`src/rtl/delay_measure.sv`:
```
// Round-trip latency probe: emits PATTERN for one cycle, then counts cycles until
// the same word returns on din, or reports a timeout after MAX_CYCLES.
module delay_measure #(
    parameter int          DATA_WIDTH  = 32,
    parameter logic [31:0] PATTERN     = 32'hA5A5_5A5A,
    parameter int          MAX_CYCLES  = 1024,
    parameter int          COUNT_WIDTH = 16
) (
    input  logic                   clk,
    input  logic                   rst,
    input  logic                   en,
    input  logic                   start,
    output logic [DATA_WIDTH-1:0]  dout,
    input  logic [DATA_WIDTH-1:0]  din,
    input  logic                   din_valid,
    output logic [COUNT_WIDTH-1:0] latency,
    output logic                   busy,
    output logic                   done,
    output logic                   timeout
);

    typedef enum logic [2:0] {IDLE, SEND, WAIT, DONE, TMO} state_t;

    localparam logic [DATA_WIDTH-1:0]  PROBE = DATA_WIDTH'(PATTERN);
    localparam logic [COUNT_WIDTH-1:0] LIMIT = COUNT_WIDTH'(MAX_CYCLES);

    state_t                 state;
    state_t                 state_nxt;
    logic [COUNT_WIDTH-1:0] count;
    logic                   active;
    logic                   accept;
    logic                   match;
    logic                   expire;

    assign active = (state == SEND) || (state == WAIT);
    assign accept = start && en && !active;
    assign match  = active && din_valid && (din == PROBE);
    assign expire = (state == WAIT) && (count == LIMIT);

    // NOTE: next-state is defaulted to the current state before the case so no path leaves it unassigned (no latch).
    always_comb begin
        state_nxt = state;
        case (state)
            IDLE, DONE, TMO: if (accept) state_nxt = SEND;
            SEND, WAIT: begin
                // Dropping enable aborts even if the probe returns in the same cycle.
                if (!en)              state_nxt = IDLE;
                else if (match)       state_nxt = DONE;
                else if (expire)      state_nxt = TMO;
                else if (state == SEND) state_nxt = WAIT;
            end
            default: state_nxt = IDLE;
        endcase
    end

    // NOTE: all state below uses non-blocking assignments so every register samples pre-edge values.
    always_ff @(posedge clk) begin
        if (rst) begin
            state   <= IDLE;
            count   <= '0;
            latency <= '0;
        end else begin
            state <= state_nxt;

            if (accept)
                count <= '0;
            else if (active && (count != '1))
                count <= count + 1'b1;

            if (active && en) begin
                if (match)
                    latency <= count;
                else if (expire)
                    latency <= '1;
            end
        end
    end

    assign dout    = (state == SEND) ? PROBE : '0;
    assign busy    = active;
    assign done    = (state == DONE);
    assign timeout = (state == TMO);

endmodule

```
`config.mk`:
```
export PLATFORM = ihp-sg13g2
export DESIGN_NAME = delay_measure
export DESIGN_NICKNAME = d
export VERILOG_FILES = /design/src/rtl/delay_measure.sv
export SDC_FILE = /design/constraint.sdc
export NUM_CORES = 1
export LEC_CHECK = 0
export BUFFER_PORTS_ARGS = -buffer_cell sg13g2_buf_4
export CORE_MARGIN = 35
export CORE_UTILIZATION = 55
export CTS_BUF_LIST = sg13g2_buf_4 sg13g2_buf_8
export CTS_CLUSTER_SIZE = 5
export DETAILED_ROUTE_END_ITERATION = 10
export PLACE_DENSITY = 0.94
export SKIP_CTS_REPAIR_TIMING = 1
export SLEW_MARGIN = 10
export SYNTH_ARGS = -nofsm -noshare
export SYNTH_HDL_FRONTEND = slang
export SYNTH_SLANG_ARGS = --single-unit
```
`constraint.sdc`:
```
create_clock -name clk -period 3 [get_ports clk]
set_clock_uncertainty 0.05 [all_clocks]
set_input_delay 0.9 -clock clk [delete_from_list [all_inputs] [get_ports clk]]
set_output_delay 0.9 -clock clk [all_outputs]
set_load 0.03 [all_outputs]
```
* Word-level counts from Yosys, hierarchy flattened
Cells that the tools add are included.
Operators by class: add/sub/neg operators 1, eq/ne operators 9, multiplexer cells 9, reductions and logical operators 16
Operators by type and width (count):
- $eq A32 B32 Y1 const B | 1
- $mux W16 | 2
- $mux W32 | 1
- $add A16 B1 Y16 const B | 1
- $eq A16 B11 Y1 const B | 1
- $ne A16 B16 Y1 const B | 1
- $mux W3 | 5
- $logic_and A1 B1 Y1 | 7
- $eq A3 B2 Y1 const B | 2
- $pmux W3 S2 | 1
- $ne A5 B5 Y1 const B | 1
- $reduce_and A2 Y1 | 2
- $reduce_or A2 Y1 | 2
- $eq A3 B1 Y1 const B | 1
- $eq A3 B3 Y1 const B | 1
- $logic_not A3 Y1 | 1
- $reduce_or A3 Y1 | 1
- $ne A2 B2 Y1 const B | 1
- $reduce_bool A2 Y1 | 1
- $logic_not A1 Y1 | 1
- $logic_or A1 B1 Y1 | 1
Storage, ports and cells: flip-flop bits (word level) 35, output and inout port bits 51

* Depth between registers and ports, before layout
Gate-level depths: netlist of the first run.
word-level depth 7, gate-level depth with buffers 7, gate-level depth less buffers 6

* Worst setup path after synthesis of the first run
OpenSTA, ideal clock, no wires.
kind register to output, start register state[2], end output port dout[11], arrival 1.001 ns, path slack 1.049 ns, cell stages (with the launch flop) 4, path buffers 1, path through dfrbpq_1 nand2b_1 nor2_1 buf_1
On the way: longest elaborated chain between the ends 2
Ends and longest elaborated chain:
- from (decl) | line 27 | state_t state;
- from (signal assigned) | line 63 | state <= state_nxt;
- $eq A3 B1 Y1 | line 79 | assign dout = (state == SEND) ? PROBE : '0;
- $mux W32 | line 79
- to (decl) | line 13 | output logic [DATA_WIDTH-1:0] dout,
Every way passes these cells.

* Worst setup path in the final report of the first run
start register state[2], end output port dout[9]
The elaborated chain is that of the path after synthesis.

==> results of run 1 <==
## worst paths after layout
check / slack, ns / cells past startpoint / to
setup reg to reg: 1.32 / 7 / latency[2]
hold reg to reg: 0.28 / 2 / latency[6]
hold / removal: 0.28 / 2 / latency[6]
setup / recovery: 0.73 / 5 / dout[9]
## layout make-up
type	count	area (sq um)
Clock buffer	9	130.6
Clock inverter	5	27.22
Fill cell	232	1163
Inverter	20	108.9
Multi-Input combinational cell	143	1515
Sequential cell	35	1715
Tie cell	51	370.1
Timing Repair Buffer	86	1139
## per-layer routing
metal	global-route usage	vias up	part of all wire
Metal5	0	-	0
Metal4	0	0	0.024
Metal3	0.07956	53	0.38
Metal2	0.1690	978	0.59
Metal1	-	1017	-
## cell usage after synthesis, types with 2 or more instances
| library cell | instances | share of area |
|---|---|---|
| nand3_1 | 6 | 0.015 |
| a21o_1 | 2 | 0.0069 |
| a21oi_1 | 28 | 0.069 |
| or3_1 | 3 | 0.010 |
| nand2_1 | 6 | 0.012 |
| mux2_1 | 2 | 0.0098 |
| and3_1 | 6 | 0.021 |
| buf_8 | 2 | 0.013 |
| and4_1 | 4 | 0.016 |
| xnor2_1 | 3 | 0.012 |
| a221oi_1 | 16 | 0.063 |
| or2_1 | 2 | 0.0049 |
| nor4_2 | 3 | 0.018 |
| nand2b_1 | 3 | 0.0073 |
| nor3_1 | 6 | 0.015 |
| buf_2 | 4 | 0.0098 |
| nor4_1 | 8 | 0.024 |
| dfrbpq_1 | 35 | 0.46 |
| o21ai_1 | 10 | 0.024 |
| nor2_1 | 16 | 0.031 |
| and2_1 | 10 | 0.024 |
| inv_1 | 20 | 0.029 |
| nand4_1 | 7 | 0.021 |
| buf_1 | 35 | 0.069 |
## cell families (layout without fill, tap and decap cells)
group	Yosys count	in the layout	share of synthesized area
simple gates	81	81	0.2218
buf+inv	62	120	0.1244
compound gates	57	57	0.1655
flops	35	35	0.4628
xor+xnor	3	3	0.01175
other cells	2	51	0.003918
mux	2	2	0.009794
## flip-flops by register name (all words and copies together) (netlist names)
register  count
latency      16
state         3
count        16
## power groups by stage
stage / clock network [mW] / registers (mW) / logic [mW]
after floorplan: 0 / 0.641 / 0.0498
after global placement: 0 / 0.641 / 0.0860
after detailed placement: 0 / 0.641 / 0.0888
after CTS: 0.228 / 0.634 / 0.0890
after global routing: 0.245 / 0.633 / 0.0993
final: 0.223 / 0.634 / 0.0917
## per-stage QoR
| stage | std cells | power [mW] | setup WS, ns | utilization |
|---|---|---|---|---|
| after detailed placement | 335 | 0.7301 | 0.7300 | 0.7859 |
| after CTS | 349 | 0.9503 | 0.7356 | 0.8115 |
| after global routing | 349 | 0.9776 | 0.6225 | 0.8115 |
| after global placement | 335 | 0.7273 | 0.7765 | 0.7859 |
| after floorplan | 291 | 0.6906 | 1.049 | - |
| final | 349 | 0.9489 | 0.7306 | 0.8115 |
## worst max-delay path, delay by kind of cell, from the launching register on
kind / cells / cell delay (ns)
buffers and inverters: 3 / 0.56
AND/OR/NAND/NOR: 2 / 0.28
flip-flops: 1 / 0.27
==> impl_metrics.env, run 1 <==
export IMPL_outcome="finished clean"
export IMPL_period_share=0.7565
export IMPL_clk_pin_slew_worst_paths_ns=0.04
export IMPL_start_util=0.6006
export IMPL_yosysUniqueCellTypes=29
export IMPL_finalSetupViolCount=0
export IMPL_taps=0
export IMPL_final_layout_size_suffix_gt1_frac=0.2407
export IMPL_netlist_area_sq_mm=0.003705
export IMPL_io_buffers=71
export IMPL_final_common_cell="buf_4"
export IMPL_die_h_um=152.1
export IMPL_grt_pass1_vias=1974
export IMPL_clock_sinks=35
export IMPL_cp_max_fo=8
export IMPL_wl_metal2_um=6171
export IMPL_worstSkewPairLatency_ns=0.22
export IMPL_timing_hold_ws_ns=0.2827
export IMPL_min_from="latency[6]"
export IMPL_yosysWarnings=1
export IMPL_rows=20
export IMPL_drv_fanout=0
export IMPL_internal_power_mw=0.7849
export IMPL_nNetsFinal=383
export IMPL_cts_htree_levels=3
export IMPL_cts_root_buffer="buf_4"
export IMPL_pwr_share_clk=0.235
export IMPL_place_congestion=0.5076
export IMPL_area_growth_pct=35.11
export IMPL_grt_max_degree=9
export IMPL_rsz0062_at_grt="false"
export IMPL_postPlaceCellArea_sq_mm=0.004848
export IMPL_crit_top_cell="buf_1"
export IMPL_routedWlPerCell_um=29.76
export IMPL_worstPathRequired_ns=2.05
export IMPL_drt_first_iter_violations=85
export IMPL_grt_antenna_before_repair=0
export IMPL_sw_frac_of_total=0.1727
export IMPL_ant_nets=0
export IMPL_vdd_drop_max_v=0.002218
export IMPL_yosysSeqAreaShare=0.4628
export IMPL_slew_headroom=0.8703
export IMPL_stdcell_area_sq_mm=0.005006
export IMPL_grt_pass1_wl_um=15130
export IMPL_wl_metal3_um=3965
export IMPL_cts_tree="done"
export IMPL_end_kind="output port"
export IMPL_seq_power_share=0.668
export IMPL_r2r_start="state[1]"
export IMPL_crit_path_start="state[2]"
export IMPL_drt_wl_total_um=10390
export IMPL_fmax_mhz=440.7
export IMPL_wl_metal4_um=250
export IMPL_syn_inst=242
export IMPL_dieArea_sq_mm=0.02313
export IMPL_p_per_area_mw_per_mm2=189.6
export IMPL_grt_overflow=0
export IMPL_maxCapViolCount=0
export IMPL_via_per_inst=5.868
export IMPL_drc=0
export IMPL_boundaryPins=88
export IMPL_cts_max_path_buffers=2
export IMPL_startpoint_type="flip-flop"
export IMPL_dp_hpwl_um=9024
export IMPL_ys_ff_latch=35
export IMPL_pwr_share_comb=0.097
export IMPL_syn_area_per_cell_sq_um=15.31
export IMPL_tns_ns=0
export IMPL_crit_chain="nand2b_1 -> nor2_1 -> buf_1 -> buf_1 -> buf_4"
export IMPL_num_vias=2048
export IMPL_slowest_delay_ns=0.27
export IMPL_arrival_ns=1.32
export IMPL_critPathSlowestCell="dfrbpq_1"
export IMPL_cts_buffers=9
export IMPL_leakage_nw=112.8
export IMPL_first_pass_iters=4
export IMPL_die_width_um=152.1
export IMPL_diodes=0
export IMPL_core_area_sq_mm=0.006169
export IMPL_hold_path_class="flip-flop to flip-flop"
export IMPL_fin_crit_ns=2.269
export IMPL_maxSlewViolCount=0
export IMPL_layout_common_cells="80 x buf_4, 35 x dfrbpq_1, 35 x tiehi"
export IMPL_ys_flop_type="dfrbpq_1"
export IMPL_worst_slew_pin_slew_ns=0.3251
export IMPL_critPathKind="flip-flop to output port"
export IMPL_power_switching_mw=0.1639
export IMPL_globalRouteTotalUtil=0.05975
export IMPL_hold_viol_final=0
(Power assumes the default switching activity.)
==> inputs of run 2 (changes only) <==
Settings changed: CORE_UTILIZATION 55 to 51, PLACE_DENSITY 0.94 to 0.89.
Clock period 3 ns to 2.2 ns, I/O delays scaled along.
==> impl_metrics.env, run 2 (synthesis results as in run 1) <==
export IMPL_outcome="finished clean"
export IMPL_boundaryPins=88
export IMPL_dp_hpwl_um=8493
export IMPL_ant_nets=0
export IMPL_slew_headroom=0.8713
export IMPL_layout_common_cells="80 x buf_4, 35 x dfrbpq_1, 35 x tiehi"
export IMPL_core_area_sq_mm=0.006744
export IMPL_grt_pass1_wl_um=13920
export IMPL_start_util=0.5494
export IMPL_grt_use_metal4=0
export IMPL_final_layout_size_suffix_gt1_frac=0.2414
export IMPL_grtUsagemetal3=0.07390
export IMPL_leakage_nw=145.2
export IMPL_busiest_layer="Metal2"
export IMPL_critPathKind="flip-flop to output port"
export IMPL_maxCapViolCount=0
export IMPL_tns_ns=0
export IMPL_clk_pin_slew_worst_paths_ns=0.04
export IMPL_grt_max_degree=9
export IMPL_taps=0
export IMPL_rsz0062_at_grt="false"
export IMPL_drc=0
export IMPL_arrival_ns=1.28
export IMPL_grt_pass1_vias=1904
export IMPL_nNetsFinal=382
export IMPL_fill_cells=298
export IMPL_routedWlPerCell_um=28.09
export IMPL_cts_buffers=9
export IMPL_reg_largest_list="count (16), latency (16), state (3)"
export IMPL_rows=21
export IMPL_cts_htree_levels=3
export IMPL_vdd_drop_max_v=0.002847
export IMPL_cts_tree="done"
export IMPL_final_common_cell="buf_4"
export IMPL_finalSetupViolCount=0
export IMPL_die_width_um=155.2
export IMPL_drt_first_iter_violations=115
export IMPL_wl_metal4_um=262
export IMPL_area_growth_pct=34.92
export IMPL_maxSlewViolCount=0
export IMPL_drt_wl_total_um=9777
export IMPL_wl_metal2_um=5759
export IMPL_fmax_mhz=502.0
export IMPL_first_pass_iters=4
export IMPL_startpoint_type="flip-flop"
export IMPL_fin_crit_ns=1.992
export IMPL_metal2_usage=0.1501
export IMPL_worstPathRequired_ns=1.49
export IMPL_cp_max_fo=8
export IMPL_hold_viol_final=0
export IMPL_globalRouteTotalUtil=0.05398
export IMPL_worst_slew_pin_slew_ns=0.3228
export IMPL_grt_overflow=0
export IMPL_clock_sinks=35
export IMPL_place_congestion=0.4956
export IMPL_post_place_ws_ns=0.2607
export IMPL_dieArea_sq_mm=0.02410
export IMPL_diodes=0
export IMPL_postPlaceCellArea_sq_mm=0.004841
export IMPL_layout_setup_ws_ns=0.2080
export IMPL_io_buffers=71
export IMPL_via_per_inst=5.466
export IMPL_end_kind="output port"
export IMPL_cts_root_buffer="buf_4"
export IMPL_worstSkewPairLatency_ns=0.22
export IMPL_period_share=0.9054
export IMPL_hold_path_class="flip-flop to flip-flop"
export IMPL_num_vias=1902
export IMPL_wl_metal3_um=3754
export IMPL_grt_antenna_before_repair=0
export IMPL_die_h_um=155.2
export IMPL_utilization=0.7412
export IMPL_cts_max_path_buffers=2
export IMPL_p_per_area_mw_per_mm2=257.4
export IMPL_stdcell_area_sq_mm=0.004999
export IMPL_drv_fanout=0
[run 2: cell types whose count changed in the layout (fill, tap and decap cells not counted), sizes merged]
| cell | change |
|---|---|
| buf | -1 |
[run 2: metrics by stage]
step | hold WS (ns) | instances | total power, mW
3_3_place_gp | 0.2565 | 334 | 0.9920
3_5_place_dp | 0.2588 | 334 | 0.9952
5_1_grt | 0.2937 | 348 | 1.332
6_report | 0.2700 | 348 | 1.287
2_1_floorplan | 0.2351 | 291 | 0.9417
4_1_cts | 0.2700 | 348 | 1.293
[run 2: final timing paths]
path / from / cells past startpoint / end / slack (ns)
max: state[2] / 5 / dout[18] / 0.21
min: count[3] / 2 / count[3] / 0.27
max reg2reg: state[1] / 6 / latency[11] / 0.60
min reg2reg: count[3] / 2 / count[3] / 0.27
[run 2: final cells by class]
cell class / count / area [sq um] / area share
tie: 51 / 370.1 / 0.07405
clock buffer: 9 / 130.6 / 0.02613
sequential: 35 / 1715 / 0.3430
clock inverter: 5 / 27.22 / 0.005445
inverter: 20 / 108.9 / 0.02178
timing repair buffer: 85 / 1132 / 0.2265
multi-input combinational: 143 / 1515 / 0.3031
[run 2: routing by layer]
| metal | part of all wire | up-vias |
|---|---|---|
| Metal5 | 0 | - |
| Metal4 | 0.027 | 0 |
| Metal3 | 0.38 | 38 |
| Metal2 | 0.59 | 848 |
| Metal1 | - | 1016 |
[run 2: where the power goes]
part           internal [mW]  total, mW  switching [mW]
Clock                  0.156      0.299           0.142
Sequential             0.863      0.865         0.00222
Combinational         0.0512      0.123          0.0722
Total                   1.07       1.29           0.217
[run 2: critical path, cell delays in order (launching register included)]
cell      delay, ns
dfrbpq_1       0.26
nand2b_1       0.16
nor2_1         0.10
buf_1          0.18
buf_1          0.21
buf_4          0.17
==> inputs of run 3 (changes only) <==
Settings changed: CORE_ASPECT_RATIO set to 0.8, PLACE_DENSITY 0.89 to 0.9.
==> impl_metrics.env, run 3 (synthesis results as in run 1) <==
export IMPL_outcome="finished clean"
export IMPL_drt_wl_total_um=10020
export IMPL_area_growth_pct=34.92
export IMPL_core_area_sq_mm=0.006826
export IMPL_clk_pin_slew_worst_paths_ns=0.04
export IMPL_taps=0
export IMPL_boundaryPins=88
export IMPL_period_share=0.8333
export IMPL_die_width_um=165.3
export IMPL_min_path_cells=2
export IMPL_startpoint_type="flip-flop"
export IMPL_diodes=0
export IMPL_fin_crit_ns=1.833
export IMPL_via_per_inst=5.560
export IMPL_cts_htree_levels=3
export IMPL_grt_max_degree=9
export IMPL_start_util=0.5428
export IMPL_clock_sinks=35
export IMPL_path_buf_inv=2
export IMPL_drc=0
export IMPL_cts_root_buffer="buf_4"
export IMPL_arrival_ns=1.12
export IMPL_leakage_nw=147.5
export IMPL_layout_common_cells="80 x buf_4, 35 x dfrbpq_1, 35 x tiehi"
export IMPL_r2r_start="state[1]"
export IMPL_io_buffers=71
export IMPL_cts_tree="done"
export IMPL_globalRouteTotalUtil=0.05689
export IMPL_reg_largest_list="count (16), latency (16), state (3)"
export IMPL_place_congestion=0.4979
export IMPL_fmax_mhz=545.5
export IMPL_critPathKind="flip-flop to output port"
export IMPL_dieArea_sq_mm=0.02417
export IMPL_grt_pass1_wl_um=14720
export IMPL_utilization=0.7323
export IMPL_slew_headroom=0.8773
export IMPL_nNetsFinal=382
export IMPL_drv_fanout=0
export IMPL_final_layout_size_suffix_gt1_frac=0.2414
export IMPL_tns_ns=0
export IMPL_hold_path_class="flip-flop to flip-flop"
export IMPL_crit_path_start="state[2]"
export IMPL_hold_viol_final=0
export IMPL_drt_first_iter_violations=72
export IMPL_reg2regPathDepth=6
export IMPL_rrSetupSlack_ns=0.62
export IMPL_grt_antenna_before_repair=0
export IMPL_rr_endpoint="latency[11]"
export IMPL_vdd_drop_max_v=0.003168
export IMPL_rows=19
export IMPL_crit_chain="nand2b_1 -> nor2_1 -> buf_1 -> buf_4"
export IMPL_maxCapViolCount=0
export IMPL_worstPathRequired_ns=1.49
export IMPL_maxSlewViolCount=0
export IMPL_p_per_area_mw_per_mm2=258.6
export IMPL_rsz0062_at_grt="false"
export IMPL_cts_max_path_buffers=2
export IMPL_final_common_cell="buf_4"
export IMPL_ant_nets=0
export IMPL_routedWlPerCell_um=28.80
export IMPL_cp_max_fo=8
export IMPL_cp_top_family="buffers and inverters"
export IMPL_finalSetupViolCount=0
export IMPL_grt_overflow=0
export IMPL_min_from="count[3]"
export IMPL_grt_pass1_vias=2023
export IMPL_end_kind="output port"
export IMPL_critPathSlowestCell="dfrbpq_1"
export IMPL_slowest_delay_ns=0.25
export IMPL_worst_slew_pin_slew_ns=0.3076
export IMPL_min_to="count[3]"
export IMPL_first_pass_iters=4
export IMPL_dp_hpwl_um=8693
export IMPL_cts_buffers=9
export IMPL_num_vias=1935
export IMPL_worstSkewPairLatency_ns=0.22
export IMPL_die_h_um=146.2
[run 3: worst reg2reg max path, delay by kind of cell, from the launching register on]
kind,cells,stage delay [ns]
and+or+nand+nor,3,0.61
DFF,1,0.25
xor gates and xnor gates,1,0.19
buffers and inverters,1,0.18
AOI/OAI and AO/OA,1,0.15
[run 3: layout make-up]
class / instances / area [sq um]
clock inverters: 5 / 27.22
flip-flops and latches: 35 / 1715
multi-input cells: 143 / 1515
repair buffers: 85 / 1132
tie cells: 51 / 370.1
fillers: 312 / 1827
inverters: 20 / 108.9
clock buffers: 9 / 130.6
[run 3: metrics by stage]
stage / hold slack, ns / cell area (sq um) / instances / setup slack [ns] / total power [mW]
2_1_floorplan: 0.2351 / 4061 / 291 / 0.4890 / 0.9417
3_3_place_gp: 0.2520 / 4841 / 334 / 0.3268 / 0.9919
3_5_place_dp: 0.2545 / 4841 / 334 / 0.2622 / 0.9938
4_1_cts: 0.2701 / 4999 / 348 / 0.3530 / 1.296
5_1_grt: 0.3092 / 4999 / 348 / 0.2610 / 1.335
6_report: 0.2748 / 4999 / 348 / 0.3667 / 1.293
[run 3: power breakdown]
group          switching (mW)  internal (mW)
Clock                   0.150          0.157
Combinational          0.0710         0.0512
Sequential            0.00195          0.862
Total                   0.223           1.07
[run 3: worst max-delay path by stage]
stage                        to  slack (ns)  cells after the start
global route           dout[18]        0.26                      4
CTS                    dout[18]        0.35                      4
finish                 dout[21]        0.37                      4
global placement    latency[14]        0.33                      7
floorplan              dout[11]        0.49                      3
detailed placement   latency[3]        0.26                      7
[run 3: layer usage]
| layer | part of all wire | vias up | global-route usage | wire length [um] |
|---|---|---|---|---|
| Metal2 | 0.61 | 874 | 0.1526 | 6068 |
| Metal1 | - | 1021 | - | - |
| Metal5 | 0.0047 | - | 0 | 47 |
| Metal4 | 0.021 | 4 | 0 | 212 |
| Metal3 | 0.37 | 36 | 0.08146 | 3693 |
